The PDK used here is IHP SG13G2 with a modified .lib file: the timing, capacitance and power values were changed, while the .lef, .gds and wire RC files are unchanged. All results below are for the modified .lib, and differ from what the original PDK gives.

### src/rtl/bus_addr_decoder.sv
// Address decoder for a simple valid/ready bus. Generates one-hot write strobes,
// a held read-mux select and a sticky error for unmapped accesses.

module bus_addr_decoder_match #(
    parameter int AW = 32
) (
    input  logic [AW-1:0] base,
    input  logic [AW-1:0] mask,
    input  logic [AW-1:0] addr,
    output logic          hit
);
    assign hit = ((addr & mask) == (base & mask));
endmodule

module bus_addr_decoder #(
    parameter int                 NS       = 3,
    parameter int                 AW       = 32,
    parameter logic [NS*AW-1:0]   BASE_VEC = {32'h900, 32'h800, 32'h0},
    parameter logic [NS*AW-1:0]   MASK_VEC = {32'hFFFF_FFF0, 32'hFFFF_FFF0, 32'hFFFF_FF00},
    parameter int                 RD_LAT   = 1,
    localparam int                SW       = $clog2(NS + 1)
) (
    input  logic          clk,
    input  logic          rst_n,
    input  logic          valid,
    output logic          ready,
    input  logic [AW-1:0] addr,
    input  logic          we,
    output logic [NS-1:0] we_o,
    output logic [SW-1:0] rd_sel,
    output logic          rd_sel_vld,
    output logic          err,
    output logic [AW-1:0] err_addr,
    input  logic          err_clr
);
    localparam logic [3:0] CNT_LOAD = 4'(RD_LAT - 1);

    typedef enum logic {IDLE, RD_HOLD} state_t;

    state_t        state;
    logic [3:0]    cnt;
    logic [NS-1:0] hit;
    logic [NS-1:0] we_nxt;
    logic [SW-1:0] sel_nxt;
    logic          any_hit;
    logic          accept;

    for (genvar g = 0; g < NS; g++) begin : g_region
        bus_addr_decoder_match #(.AW(AW)) u_match (
            .base (BASE_VEC[g*AW +: AW]),
            .mask (MASK_VEC[g*AW +: AW]),
            .addr (addr),
            .hit  (hit[g])
        );
    end

    // Scan from the top down so the lowest-index hit is the one left standing.
    always_comb begin
        sel_nxt = '0;
        we_nxt  = '0;
        for (int i = NS - 1; i >= 0; i--) begin
            if (hit[i]) begin
                sel_nxt   = SW'(i + 1);
                we_nxt    = '0;
                we_nxt[i] = 1'b1;
            end
        end
    end

    assign any_hit = |hit;
    assign ready   = (state == IDLE);
    assign accept  = valid && ready;

    always_ff @(posedge clk or negedge rst_n) begin
        if (!rst_n) begin
            state      <= IDLE;
            cnt        <= '0;
            we_o       <= '0;
            rd_sel     <= '0;
            rd_sel_vld <= 1'b0;
            err        <= 1'b0;
            err_addr   <= '0;
        end else begin
            we_o <= '0;
            case (state)
                IDLE: begin
                    if (accept && any_hit) begin
                        if (we) begin
                            we_o <= we_nxt;
                        end else begin
                            rd_sel     <= sel_nxt;
                            rd_sel_vld <= 1'b1;
                            cnt        <= CNT_LOAD;
                            state      <= RD_HOLD;
                        end
                    end
                end
                RD_HOLD: begin
                    if (cnt == '0) begin
                        state      <= IDLE;
                        rd_sel     <= '0;
                        rd_sel_vld <= 1'b0;
                    end else begin
                        cnt <= cnt - 4'd1;
                    end
                end
                default: state <= IDLE;
            endcase

            // A fresh unmapped access beats a simultaneous clear.
            if (accept && !any_hit) begin
                err <= 1'b1;
                if (!err || err_clr) err_addr <= addr;
            end else if (err_clr) begin
                err      <= 1'b0;
                err_addr <= '0;
            end
        end
    end
endmodule

### config.mk
export PLATFORM = ihp-sg13g2
export DESIGN_NAME = bus_addr_decoder
export DESIGN_NICKNAME = d
export VERILOG_FILES = /design/src/rtl/bus_addr_decoder.sv
export SDC_FILE = /design/constraint.sdc
export NUM_CORES = 1
export LEC_CHECK = 0
export BUFFER_PORTS_ARGS = -buffer_cell sg13g2_buf_2
export CORE_ASPECT_RATIO = 0.9
export CORE_MARGIN = 25
export CORE_UTILIZATION = 40
export CTS_BUF_LIST = sg13g2_buf_16
export CTS_CLUSTER_SIZE = 6
export DETAILED_ROUTE_END_ITERATION = 7
export LIB_FILES = /design/modified/sg13g2_stdcell_typ_1p20V_25C.lib
export PLACE_DENSITY = 0.71
export SLEW_MARGIN = 20
export SYNTH_ARGS = -nofsm -noshare
export SYNTH_HDL_FRONTEND = slang
export SYNTH_HIERARCHICAL = 1
export SYNTH_SLANG_ARGS = --single-unit
### constraint.sdc
create_clock -name clk -period 2.3 [get_ports clk]
set_clock_uncertainty 0.1 [all_clocks]
set_input_delay 0 -clock clk [delete_from_list [all_inputs] [get_ports clk]]
set_output_delay 0 -clock clk [all_outputs]
set_load 0.02 [all_outputs]
### ihp-sg13g2_excerpts/config.mk
# From ihp-sg13g2/config.mk (excerpt)
# The design's config.mk overrides what is set with ?=.
export DONT_USE_CELLS += \
sg13g2_lgcp_1 \
sg13g2_sighold \
sg13g2_slgcp_1 \
sg13g2_dfrbp_2
export CORE_MARGIN ?= 17.5
export PLACE_DENSITY ?= 0.65
export MIN_ROUTING_LAYER    ?= Metal2
export MAX_ROUTING_LAYER    ?= Metal5
### ihp-sg13g2_excerpts/tech.lef
# From ihp-sg13g2/lef/sg13g2_tech.lef (excerpt)
LAYER Metal2
  TYPE ROUTING ;
  DIRECTION VERTICAL ;
  PITCH 0.48 ;
  WIDTH 0.20 ;
END Metal2
LAYER Metal3
  TYPE ROUTING ;
  DIRECTION HORIZONTAL ;
  PITCH 0.42 ;
  WIDTH 0.20 ;
END Metal3
LAYER Metal4
  TYPE ROUTING ;
  DIRECTION VERTICAL ;
  PITCH 0.48 ;
  WIDTH 0.20 ;
END Metal4
LAYER Metal5
  TYPE ROUTING ;
  DIRECTION HORIZONTAL ;
  PITCH 0.42 ;
  WIDTH 0.20 ;
END Metal5
# From ihp-sg13g2/lef/sg13g2_stdcell.lef (excerpt)
SITE CoreSite
  CLASS CORE ;
  SIZE 0.48 BY 3.78 ;
END CoreSite
### ihp-sg13g2_excerpts/setRC.tcl
# From ihp-sg13g2/setRC.tcl (excerpt)
# Resistance in kohm and capacitance in pF, per um of wire. Final timing uses extracted values instead.
set_layer_rc -layer Metal2 -resistance 2.53519E-03 -capacitance 1.69121E-04
set_layer_rc -layer Metal3 -resistance 1.54329E-03 -capacitance 1.82832E-04
set_layer_rc -layer Metal4 -resistance 6.31424E-04 -capacitance 1.66454E-04
set_layer_rc -layer Metal5 -resistance 6.84051E-04 -capacitance 8.57431E-05
set_wire_rc -signal -resistance 2.07259E-03 -capacitance 1.73072E-04
set_wire_rc -clock -resistance 2.48603E-03 -capacitance 1.44812E-04
### ihp-sg13g2_excerpts/modified/cells.lib
/* modified .lib: these are not the original PDK's values */
/* An excerpt, not the whole library; the values are the modified ones that the flow read. Cells:
   for some kinds of gate, the type with the most total area after synthesis of the first run. It
   also covers part of the worst setup path after synthesis of the first run. Some of that path's
   arcs have their delay table, with only the index points near the path's slews and loads. Of an
   arc's conditions, only those that set its delay on the path are kept. The other tables are
   samples, cut to their first index points. Everything else is left out. */
/* /design/modified/sg13g2_stdcell_typ_1p20V_25C.lib (modified) */
library (sg13g2_stdcell_typ_1p20V_25C) {
  delay_model : table_lookup;
  capacitive_load_unit (1,pf);
  leakage_power_unit : "1pW";
  time_unit : "1ns";
  voltage_unit : "1V";
  nom_voltage : 1.2;
  power_lut_template (POWER_7x7ds1) {
    variable_1 : input_transition_time;
    variable_2 : total_output_net_capacitance;
  }
  lu_table_template (TIMING_DELAY_7x7ds1) {
    variable_1 : input_net_transition;
    variable_2 : total_output_net_capacitance;
  }
  power_lut_template (passive_POWER_7x1ds1) {
    variable_1 : input_transition_time;
  }
  cell (sg13g2_a22oi_1) {
    area : 10.8486;
    cell_leakage_power : 55.546;
    pin (Y) {
      direction : "output";
      function : "!((A1*A2)+(B1*B2))";
      max_capacitance : 0.3;
      timing () {
        related_pin : "A2";
        timing_sense : negative_unate;
        timing_type : combinational;
        when : "(A1 * B1)";
        cell_rise (TIMING_DELAY_7x7ds1) {
          index_1 ("0.0186, 0.0966");
          index_2 ("0.001, 0.0234");
          values ( \
            "0.0791949, 0.247899", \
            "0.117954, 0.291477" \
          );
        }
      }
      internal_power () {
        related_pin : "B2";
        rise_power (POWER_7x7ds1) {
          index_1 ("0.0186, 0.0966");
          index_2 ("0.001, 0.0234");
          values ( \
            "0.00385925, 0.00422367", \
            "0.00346432, 0.00388644" \
          );
        }
      }
    }
    pin (A1) {
      direction : "input";
      capacitance : 0.00431402;
    }
    pin (A2) {
      direction : "input";
      capacitance : 0.00430301;
    }
    pin (B1) {
      direction : "input";
      capacitance : 0.00422264;
    }
    pin (B2) {
      direction : "input";
      capacitance : 0.00419139;
    }
  }
  cell (sg13g2_and2_1) {
    area : 9.072;
    cell_leakage_power : 81.1899;
    pin (X) {
      direction : "output";
      function : "(A*B)";
      max_capacitance : 0.3;
      timing () {
        related_pin : "A";
        timing_sense : positive_unate;
        timing_type : combinational;
        cell_rise (TIMING_DELAY_7x7ds1) {
          index_1 ("0.0186, 0.0966");
          index_2 ("0.001, 0.0234, 0.039");
          values ( \
            "0.0709383, 0.144538, 0.1913", \
            "0.105381, 0.180022, 0.226703" \
          );
        }
      }
    }
    pin (A) {
      direction : "input";
      capacitance : 0.00246628;
    }
    pin (B) {
      direction : "input";
      capacitance : 0.00246004;
    }
  }
  cell (sg13g2_buf_4) {
    area : 14.5152;
    cell_leakage_power : 148.436;
    pin (X) {
      direction : "output";
      function : "A";
      max_capacitance : 1.2;
      timing () {
        related_pin : "A";
        timing_sense : positive_unate;
        timing_type : combinational;
        cell_rise (TIMING_DELAY_7x7ds1) {
          index_1 ("0.0966, 0.174");
          index_2 ("0.001, 0.0936");
          values ( \
            "0.132823, 0.223438", \
            "0.167641, 0.261174" \
          );
        }
      }
    }
    pin (A) {
      direction : "input";
      capacitance : 0.00514599;
    }
  }
  cell (sg13g2_dfrbpq_1) {
    area : 48.9888;
    cell_leakage_power : 290.994;
    pin (Q) {
      direction : "output";
      function : "IQ";
      max_capacitance : 0.3;
      timing () {
        related_pin : "CLK";
        timing_sense : non_unate;
        timing_type : rising_edge;
        cell_rise (TIMING_DELAY_7x7ds1) {
          index_1 ("0.0186, 0.0966, 0.174");
          index_2 ("0.001, 0.0234, 0.039");
          values ( \
            "0.173506, 0.245927, 0.294008", \
            "0.21521, 0.288269, 0.336479", \
            "0.243703, 0.316628, 0.364825" \
          );
        }
      }
    }
    pin (CLK) {
      direction : "input";
      capacitance : 0.00340671;
      internal_power () {
        rise_power (passive_POWER_7x1ds1) {
          index_1 ("0.0186, 0.0966, 0.174");
          values ( \
            "0.0197738, 0.0190823, 0.0191296" \
          );
        }
      }
    }
    pin (D) {
      direction : "input";
      capacitance : 0.00174613;
    }
    pin (RESET_B) {
      direction : "input";
      capacitance : 0.00625659;
    }
    ff (IQ,IQN) {
      clear : "RESET_B'";
      clocked_on : "CLK";
      next_state : "D";
    }
  }
  cell (sg13g2_inv_1) {
    area : 5.4432;
    cell_leakage_power : 38.432;
    pin (Y) {
      direction : "output";
      function : "!(A)";
      max_capacitance : 0.3;
      timing () {
        related_pin : "A";
        timing_sense : negative_unate;
        timing_type : combinational;
        cell_rise (TIMING_DELAY_7x7ds1) {
          index_1 ("0.0186, 0.0966");
          index_2 ("0.001, 0.0234, 0.039");
          values ( \
            "0.0199478, 0.08235, 0.124293", \
            "0.0386384, 0.123558, 0.167172" \
          );
        }
      }
    }
    pin (A) {
      direction : "input";
      capacitance : 0.00398576;
    }
  }
  cell (sg13g2_nand4_1) {
    area : 10.8864;
    cell_leakage_power : 44.8702;
    pin (Y) {
      direction : "output";
      function : "!(A*B*C*D)";
      max_capacitance : 0.3;
      timing () {
        related_pin : "D";
        timing_sense : negative_unate;
        timing_type : combinational;
        cell_fall (TIMING_DELAY_7x7ds1) {
          index_1 ("0.0966, 0.174");
          index_2 ("0.001, 0.0234");
          values ( \
            "0.10553, 0.281285", \
            "0.122705, 0.304033" \
          );
        }
      }
    }
    pin (A) {
      direction : "input";
      capacitance : 0.00338782;
    }
    pin (B) {
      direction : "input";
      capacitance : 0.0035522;
    }
    pin (C) {
      direction : "input";
      capacitance : 0.0035743;
    }
    pin (D) {
      direction : "input";
      capacitance : 0.00353922;
    }
  }
  cell (sg13g2_nor4_2) {
    area : 21.7728;
    cell_leakage_power : 127.702;
    pin (Y) {
      direction : "output";
      function : "!(A+B+C+D)";
      max_capacitance : 0.6;
      timing () {
        related_pin : "A";
        timing_sense : negative_unate;
        timing_type : combinational;
        cell_rise (TIMING_DELAY_7x7ds1) {
          index_1 ("0.0186, 0.0966, 0.174, 0.3294");
          index_2 ("0.001, 0.0468, 0.078");
          values ( \
            "0.121212, 0.420864, 0.621838", \
            "0.148959, 0.449211, 0.650907", \
            "0.167112, 0.470503, 0.672428", \
            "0.191771, 0.507912, 0.710497" \
          );
        }
      }
    }
    pin (A) {
      direction : "input";
      capacitance : 0.00587406;
    }
    pin (B) {
      direction : "input";
      capacitance : 0.0058315;
    }
    pin (C) {
      direction : "input";
      capacitance : 0.0057855;
    }
    pin (D) {
      direction : "input";
      capacitance : 0.00564465;
    }
  }
  cell (sg13g2_o21ai_1) {
    area : 9.072;
    cell_leakage_power : 68.3856;
    pin (Y) {
      direction : "output";
      function : "!((A1+A2)*B1)";
      max_capacitance : 0.3;
      timing () {
        related_pin : "A1";
        timing_sense : negative_unate;
        timing_type : combinational;
        cell_rise (TIMING_DELAY_7x7ds1) {
          index_1 ("0.0186, 0.0966, 0.174");
          index_2 ("0.001, 0.0234");
          values ( \
            "0.0561469, 0.187847", \
            "0.0800926, 0.215067", \
            "0.0956626, 0.238363" \
          );
        }
      }
    }
    pin (A1) {
      direction : "input";
      capacitance : 0.00397843;
    }
    pin (A2) {
      direction : "input";
      capacitance : 0.00394191;
    }
    pin (B1) {
      direction : "input";
      capacitance : 0.00378736;
    }
  }
  cell (sg13g2_or3_1) {
    area : 12.7008;
    cell_leakage_power : 76.8115;
    pin (X) {
      direction : "output";
      function : "(A+B+C)";
      max_capacitance : 0.3;
      timing () {
        related_pin : "A";
        timing_sense : positive_unate;
        timing_type : combinational;
        cell_rise (TIMING_DELAY_7x7ds1) {
          index_1 ("0.0966, 0.174, 0.3294, 0.6408");
          index_2 ("0.001, 0.0234");
          values ( \
            "0.118095, 0.194294", \
            "0.149228, 0.22665", \
            "0.194932, 0.275234", \
            "0.259584, 0.347313" \
          );
        }
      }
    }
    pin (A) {
      direction : "input";
      capacitance : 0.00274988;
    }
    pin (B) {
      direction : "input";
      capacitance : 0.00267929;
    }
    pin (C) {
      direction : "input";
      capacitance : 0.00254726;
    }
  }
  cell (sg13g2_tiehi) {
    area : 7.2576;
    cell_leakage_power : 26.1297;
    pin (L_HI) {
      direction : "output";
      function : "1";
    }
  }
  cell (sg13g2_xor2_1) {
    area : 14.5152;
    cell_leakage_power : 125.676;
    pin (X) {
      direction : "output";
      function : "(A^B)";
      max_capacitance : 0.3;
      timing () {
        related_pin : "B";
        timing_sense : positive_unate;
        timing_type : combinational;
        when : "!A";
        cell_fall (TIMING_DELAY_7x7ds1) {
          index_1 ("0.0186, 0.0966");
          index_2 ("0.001, 0.0234");
          values ( \
            "0.109302, 0.191533", \
            "0.15144, 0.235621" \
          );
        }
      }
      internal_power () {
        related_pin : "B";
        rise_power (POWER_7x7ds1) {
          index_1 ("0.0186, 0.0966");
          index_2 ("0.001, 0.0234");
          values ( \
            "0.00920272, 0.00866047", \
            "0.00830023, 0.00822833" \
          );
        }
      }
    }
    pin (A) {
      direction : "input";
      capacitance : 0.00649216;
    }
    pin (B) {
      direction : "input";
      capacitance : 0.00580324;
    }
  }
}
# results with the modified .lib
# After elaboration in Yosys (flattened, before gate mapping)
# Cells that the tools add are included.
# op_classes
addsub	1
n_eq_ne	7
muxes	30
bitwise_logic	1
n_reduce_logical	13
# op_table
op	n
2-to-1 mux 32 bit	3
equality test 28 x 8 -> 1 bit (second input constant)	2
zero test 32 bit	1
2-to-1 mux 3 bit	6
2-to-1 mux 2 bit	6
2-to-1 mux 4 bit	3
2-to-1 mux 1 bit	8
case mux 4 bit (2 select lines)	1
!= test 2 x 1 -> 1 bit (second input constant)	3
AND reduction 3 bit	2
zero test 4 bit	1
!= test 2 bit (second input constant)	2
case mux 1 bit (2 select lines)	2
case mux 2 bit (2 select lines)	1
subtractor 4 x 1 -> 4 bit (second input constant)	1
logical AND 1 bit	3
OR reduction 3 bit	1
zero test 1 bit	2
AND reduction 2 bit	1
nonzero test 2 bit	1
logical OR 1 bit	1
inverter 1 bit	1
# totals
ff_bits	44
input_bits	37
output_inout_bits	40
elab_cells	59

# Depth between registers and ports, before layout
# Gate-level depths: netlist of the first run.
# logic_depth
ltp_word	7
mapped_depth	9
mapped_depth_nobuf	8

# Modules after synthesis
# Netlist of the first run, hierarchy kept.
# modules_own_cells
module	n_inst	cells_per_inst	area_each_um2	seq_area_each_um2
bus_addr_decoder	1	160	3360.3	2155.5
bus_addr_decoder_match	3	53	703.4	0.0

# Worst setup path after synthesis of the first run
# No wires, ideal clock.
# synth_timing
kind	in2reg
startpoint	input addr[23]
endpoint	register err_addr[0]
setup_time_ps	133
arrival_ps	1373
required_ps	2067
setup_slack_ps	694
path_stages	9
n_path_buf	1
cell_sequence	xor2_1 -> a22oi_1 -> nand4_1 -> nor4_2 -> or3_1 -> nor3_1 -> nor2_2 -> buf_4 -> a21o_1
# synth_via
elab_chain_cells	6
elab_cells_between_ends	10
cone_classes	eq/ne: 3; mux: 1; reduce/logical: 6
# synth_rtl
element	line	source
from (decl)	27	input logic [AW-1:0] addr,
zero test 32 bit (*)	12	assign hit = ((addr & mask) == (base & mask));
net hit[0]	42	logic [NS-1:0] hit;
OR reduction 3 bit (*)	70	assign any_hit = |hit;
zero test 1 bit (*)	111	if (accept && !any_hit) begin
logical AND 1 bit (*)	111	
!= test 2 x 1 -> 1 bit (no line) / nonzero test 2 bit (equally long branches)	-	
AND reduction 2 bit (no line)	-	
to (signal assigned)	113	if (!err || err_clr) err_addr <= addr;
to (decl)	33	output logic [AW-1:0] err_addr,
# The timed path passes the listed nets; every way through them passes the cells marked *.
# A chain may end at the register's enable or synchronous reset.

# Worst setup path in the final report of the first run
# layout_timing
startpoint	input addr[24]
endpoint	register err_addr[29]
# layout_via
elab_chain_cells	6
elab_cells_between_ends	10
cone_classes	eq/ne: 3; mux: 1; reduce/logical: 6
# layout_rtl
element	line
equality test 28 x 8 -> 1 bit (*)	12
net hit[1]	42
OR reduction 3 bit (*)	70
zero test 1 bit (*)	111
logical AND 1 bit (*)	111
!= test 2 x 1 -> 1 bit (no line) / nonzero test 2 bit (equally long branches)	-
AND reduction 2 bit (no line)	-
# Marks and branches as above.

# The excerpt's cells in the synthesized netlist of the first run
# synth_cell_usage
cell_type	n	area_um2
dfrbpq_1	44	2155.5
xor2_1	96	1393.5
a22oi_1	48	520.7
and2_1	32	290.3
nand4_1	12	130.6
nor4_2	3	65.3
o21ai_1	7	63.5
buf_4	3	43.5
inv_1	4	21.8
or3_1	1	12.7
tiehi	1	7.3
other types (17)	68	765.7
all cells	319	5470.4

# Slew, load and delay along the worst setup path after synthesis of the first run
# No wires, ideal clock.
# synth_path_start
kind	in2reg
input_arrival_ns	0.0000
# synth_arcs
cell_type	pins	edges	input_slew_ns	load_pF	arc_delay_ns
xor2_1	B to X	fall to fall	0.0000	0.0042	0.1110
a22oi_1	A2 to Y	fall to rise	0.0573	0.0037	0.1189
nand4_1	D to Y	rise to fall	0.0980	0.0059	0.1446
nor4_2	A to Y	fall to rise	0.1082	0.0194	0.2726
or3_1	A to X	rise to rise	0.2469	0.0126	0.2114
nor3_1	C to Y	rise to fall	0.0744	0.0056	0.0590
nor2_2	B to Y	fall to rise	0.0571	0.0240	0.1285
buf_4	A to X	rise to rise	0.1296	0.0396	0.1860
a21o_1	A2 to X	rise to rise	0.0702	0.0017	0.1406
# synth_path_end
arrival_ns	1.3726
required_ns	2.0668
setup_slack_ns	0.6942

# results with the modified .lib
==> results of run 1 <==
[worst max-delay path by stage]
| stage | from | endpoint | cells after the start |
|---|---|---|---|
| floorplan | addr[23] | err_addr[0] | 9 |
| global placement | addr[9] | err_addr[10] | 11 |
| detailed placement | addr[9] | err_addr[29] | 11 |
| CTS | addr[24] | err_addr[29] | 12 |
| global route | addr[28] | err_addr[29] | 12 |
| finish | addr[24] | err_addr[29] | 12 |
[cell families after synthesis]
group	Yosys count	share of synthesized area
AOI/OAI and AO/OA	92	0.192
xor gates and xnor gates	96	0.255
buffers and inverters	10	0.0169
DFF	44	0.394
other	2	0.00265
and+or+nand+nor	75	0.140
[state kept, by name (all words and copies together) (netlist names)]
name,flops
we_o,3
rd_sel,2
state,1
err,1
rd_sel_vld,1
err_addr,32
cnt,4
[Yosys cell counts]
| cell | count |
|---|---|
| nor3_2 | 1 |
| or2_1 | 1 |
| inv_1 | 4 |
| buf_2 | 3 |
| tiehi | 1 |
| nor4_2 | 3 |
| and3_1 | 1 |
| nor2b_1 | 2 |
| nand2_1 | 2 |
| nor2_2 | 1 |
| tielo | 1 |
| a22oi_1 | 48 |
| nand4_1 | 12 |
| and2_1 | 32 |
| and4_1 | 1 |
| dfrbpq_1 | 44 |
| nand2b_1 | 2 |
| nor4_1 | 1 |
| nand3_1 | 3 |
| nor2_1 | 4 |
| or3_1 | 1 |
| o21ai_1 | 7 |
| a21o_1 | 36 |
| nand3b_1 | 3 |
| xor2_1 | 96 |
| a21oi_1 | 1 |
| buf_4 | 3 |
| nor3_1 | 5 |
[critical path: stages]
cell           delay [ns]
dlygate4sd3_1        0.43
buf_2                0.13
xor2_1               0.15
a22oi_1              0.16
nand4_1              0.17
nor4_2               0.21
or3_1                0.19
nor3_1               0.07
nor2_2               0.07
buf_2                0.18
buf_4                0.19
a21o_1               0.16
[repair_timing]
item	CTS	global route
resized for setup	0	5
hold buffers	24	0
hold endpoints to repair	27	0
setup buffers	0	2
endpoints found under the setup margin	0	20
[power breakdown]
| part | internal [mW] | total [mW] | switching (mW) |
|---|---|---|---|
| registers | 2.00 | 2.04 | 0.0338 |
| logic | 0.235 | 0.467 | 0.232 |
| clock network | 0.614 | 0.924 | 0.310 |
[cell usage in the layout (no fill, tap or decap), types with 4 or more instances in the layout]
cell / count
dfrbpq_1: 44
tielo: 109
nor3_1: 5
buf_16: 9
inv_1: 8
buf_1: 16
tiehi: 83
buf_2: 81
dlygate4sd3_1: 24
nand4_1: 12
o21ai_1: 7
a21o_1: 36
nor2_1: 4
and2_1: 32
xor2_1: 96
a22oi_1: 48
[routing by layer]
layer,vias up,track usage,routed length [um]
Metal5,-,0,8
Metal4,4,0,114
Metal3,31,0.0995,5540
Metal2,1186,0.161,7090
Metal1,1634,-,-
[area by class of cell]
| cell class | count | area, um^2 |
|---|---|---|
| tie cells | 192 | 1390 |
| repair buffers | 123 | 1270 |
| inverters | 4 | 21.8 |
| clock buffers | 9 | 408 |
| fillers | 694 | 4470 |
| multi-input cells | 263 | 3210 |
| clock inverters | 4 | 21.8 |
| flip-flops and latches | 44 | 2160 |
[through the flow]
stage	hold WS, ns	cells
2_1_floorplan	-0.00223	509
3_3_place_gp	0.119	600
3_5_place_dp	0.119	600
4_1_cts	0.000382	637
5_1_grt	0.00828	639
6_report	0.00752	639
==> results.sh, run 1 <==
export IMPL_worst_slack_ns=0.173
export IMPL_n_antenna_cell=0
export IMPL_drt_antenna_violating_nets=0
export IMPL_ys_ff_latch=44
export IMPL_synth_top_cell_area_share=0.394
export IMPL_overflow=0
export IMPL_wirelength_um=12800
export IMPL_synth_cell_area_mm2=0.00547
export IMPL_hold_violations=0
export IMPL_grt_usage=0.0633
export IMPL_fp_dieW_um=173
export IMPL_seq_area_frac_synth=0.394
export IMPL_grt_max_degree=9
export IMPL_fmax_mhz=470
export IMPL_grt_pass1_vias=3023
export IMPL_crit_path_start_kind="input port"
export IMPL_maxSlewViolCount=0
export IMPL_rsz0062_at_grt="yes"
export IMPL_synth_avg_cell_area_um2=17.2
export IMPL_clock_sinks=44
export IMPL_drtIter0Drc=142
export IMPL_die_y_um=161
export IMPL_tightest_slew_ns=0.452
export IMPL_synth_area_leader_cell="dfrbpq_1"
export IMPL_final_area_mm2=0.00848
export IMPL_floorplan_initialDensity=0.422
export IMPL_gp_congestion=0.527
export IMPL_maxSlewHeadroom=0.820
export IMPL_antenna_found_initial=0
export IMPL_peakVddDrop_mv=9.18
export IMPL_place_area_mm2=0.00763
export IMPL_fin_util=0.655
export IMPL_grt_first_pass_wirelength_um=20000
export IMPL_r2r_start="state"
export IMPL_nets=674
export IMPL_drc=0
export IMPL_tns_ns=0
export IMPL_via_per_inst=4.47
export IMPL_die_area_mm2=0.0279
export IMPL_area_growth_pct=55.0
export IMPL_cts_tree="built"
export IMPL_timing_final_crit_period_ns=2.13
export IMPL_cp_end_kind="register"
export IMPL_yosysWarnings=6
export IMPL_p_per_area_mw_per_mm2=404
export IMPL_post_route_period_util=0.925
export IMPL_leakagePower_nw=153
export IMPL_setup_violations_final=0
export IMPL_hold_depth=3
export IMPL_hold_end="err_addr[25]"
export IMPL_port_buffer_count=76
export IMPL_cp_max_fo=8
export IMPL_drive_gt1_frac=0.152
export IMPL_clk_pin_slew_ns=0.03
export IMPL_cts_inserted_buffers=9
export IMPL_holdCritStartpoint="addr[25]"
export IMPL_taps=0
export IMPL_reg2reg_slack_ns=0.89
export IMPL_htreeDepth=3
export IMPL_core_rowCount=28
export IMPL_clk_path_buf_depth=2
export IMPL_synthTopCellsByArea="dfrbpq_1 39%, xor2_1 25%, a22oi_1 9.5%, a21o_1 8.4%, and2_1 5.3%"
export IMPL_drv_fanout=0
export IMPL_clockRootBuffer="buf_16"
export IMPL_cp_data_arrival_time_ns=2.11
export IMPL_min_path_type="in2reg"
export IMPL_firstDrtPassIters=4
export IMPL_routedWlPerCell_um=20.0
export IMPL_required_ns=2.28
export IMPL_coreArea_mm2=0.0130
export IMPL_yosys_cell_types_count=28
export IMPL_path_class="in2reg"
export IMPL_pre_cts_ws_ns=0.206
export IMPL_max_cap_viol_count=0
export IMPL_clock_latency_ns=0.22
export IMPL_num_io_pins=77
export IMPL_status="finished clean"
export IMPL_power_mw=3.43
export IMPL_rr_endpoint="cnt[0]"
export IMPL_reg2reg_depth=5
export IMPL_syn_inst=319
export IMPL_num_vias=2855
export IMPL_dp_hpwl_um=10200
(Power assumes the default switching activity.)
==> run 2, diff against run 1 <==
Settings changed: PLACE_DENSITY 0.71 to unset, PLACE_DENSITY_LB_ADDON set to 0.1.
# results with the modified .lib
==> run 2 against run 1 <==
Net effect: hold slack worse by 0.00084 ns; clock power about the same; critical path depth down 1; power about the same; final area down 0.24%; sequential share of layout area up 0.060 points; fmax down 2.7%; cell count down 0.16%; sequential cell count unchanged; largest power group unchanged; highest routed layer is now Metal4.
==> results.sh, run 2 (synthesized netlist as in run 1, its figures left out) <==
export IMPL_grt_first_pass_wirelength_um=20000
export IMPL_hold_depth=3
export IMPL_wirelength_um=12800
export IMPL_drt_antenna_violating_nets=0
export IMPL_hold_violations=0
export IMPL_clock_sinks=44
export IMPL_taps=0
export IMPL_nets=673
export IMPL_p_per_area_mw_per_mm2=405
export IMPL_crit_path_start_kind="input port"
export IMPL_maxSlewHeadroom=0.834
export IMPL_num_io_pins=77
export IMPL_grt_max_degree=9
export IMPL_setup_violations_final=0
export IMPL_pre_cts_ws_ns=0.229
export IMPL_peakVddDrop_mv=4.74
export IMPL_firstDrtPassIters=4
export IMPL_n_antenna_cell=0
export IMPL_drc=0
export IMPL_path_class="in2reg"
export IMPL_cp_max_fo=7
export IMPL_tightest_slew_ns=0.416
export IMPL_leakagePower_nw=153
export IMPL_cts_tree="built"
export IMPL_drtIter0Drc=87
export IMPL_rsz0062_at_grt="yes"
export IMPL_clock_latency_ns=0.22
export IMPL_num_vias=2826
export IMPL_area_growth_pct=54.6
export IMPL_max_cap_viol_count=0
export IMPL_fp_dieW_um=173
export IMPL_status="finished clean"
export IMPL_grt_usage=0.0621
export IMPL_gp_congestion=0.507
export IMPL_dp_hpwl_um=10500
export IMPL_min_path_type="in2reg"
export IMPL_die_y_um=161
export IMPL_fmax_mhz=457
export IMPL_layout_commonest_cell="tielo"
export IMPL_htreeDepth=3
export IMPL_maxSlewViolCount=0
export IMPL_required_ns=2.29
export IMPL_drv_fanout=0
export IMPL_clk_pin_slew_ns=0.03
export IMPL_timing_final_crit_period_ns=2.19
export IMPL_post_route_period_util=0.951
export IMPL_cts_inserted_buffers=9
export IMPL_antenna_found_initial=0
export IMPL_floorplan_initialDensity=0.422
export IMPL_power_mw=3.43
export IMPL_largest_reg_flops=32
export IMPL_coreArea_mm2=0.0130
export IMPL_tns_ns=0
export IMPL_drive_gt1_frac=0.152
export IMPL_core_rowCount=28
export IMPL_cp_data_arrival_time_ns=2.17
export IMPL_clockRootBuffer="buf_16"
export IMPL_final_cell_mix="109 x tielo, 96 x xor2_1, 83 x tiehi, 81 x buf_2, 48 x a22oi_1"
export IMPL_overflow=0
export IMPL_die_area_mm2=0.0279
export IMPL_top_register="err_addr"
export IMPL_reg_top3="err_addr (32), cnt (4), we_o (3)"
export IMPL_clk_path_buf_depth=2
export IMPL_routedWlPerCell_um=20.0
export IMPL_reg2reg_depth=5
export IMPL_port_buffer_count=76
export IMPL_via_per_inst=4.43
export IMPL_grt_pass1_vias=3047
export IMPL_cp_end_kind="register"
export IMPL_worst_slack_ns=0.114
## run 2: cell types whose count changed in the layout (fill, tap and decap cells not counted)
cell,delta
buf_1,+1
buf_4,-1
dlygate4sd3_1,-1
nor2_1,-1
nor2_2,+1
## run 2: routing by layer
layer   routed length [um]  up-vias  global-route usage
Metal5                   0        -                   0
Metal2                7090     1171               0.155
Metal3                5520       30              0.0999
Metal1                   -     1625                   -
Metal4                 140        0                   0
## run 2: critical path, stage by stage
cell and delay, ns:
dlygate4sd3_1 0.42, buf_2 0.13, xor2_1 0.17, a22oi_1 0.20
nand4_1 0.20, nor4_2 0.21, or3_1 0.19, nor3_1 0.07
nor2_2 0.20, buf_2 0.22, a21o_1 0.17
## run 2: repair_timing
action                                  4_1_cts  5_1_grt
hold endpoints to repair                     28        0
endpoints found under the setup margin        0       34
hold buffers                                 23        0
setup buffers                                 0        3
resized for setup                             0        8
## run 2: path summary, 6_finish.rpt
kind	from	to	slack (ns)
min	addr[23]	err_addr[23]	0.007
max reg2reg	state	err_addr[11]	0.85
min reg2reg	cnt[3]	cnt[3]	0.22
min in group asynchronous	rst_n	err_addr[31]	0.41
max	addr[15]	err_addr[27]	0.11
max in group asynchronous	rst_n	err_addr[25]	0.94
## run 2: per-stage QoR
stage / util / instance area, um^2 / cells / hold slack (ns)
detailed placement: 0.588 / 7620 / 599 / 0.120
global route: 0.653 / 8460 / 638 / 0.00308
CTS: 0.650 / 8420 / 635 / 0.000306
floorplan: - / 6850 / 509 / -0.00223
global placement: 0.588 / 7620 / 599 / 0.118
finish: 0.653 / 8460 / 638 / 0.00669
## run 2: layout make-up
cell class | instances | area [um^2]
Clock inverter | 4 | 21.8
Clock buffer | 9 | 408
Timing Repair Buffer | 122 | 1250
Inverter | 4 | 21.8
Fill cell | 689 | 4490
Multi-Input combinational cell | 263 | 3210
Tie cell | 192 | 1390
Sequential cell | 44 | 2160
## run 2: where the power goes
group	switching (mW)	internal, mW	total, mW
logic	0.233	0.233	0.466
clock network	0.312	0.614	0.926
registers	0.0343	2.00	2.04
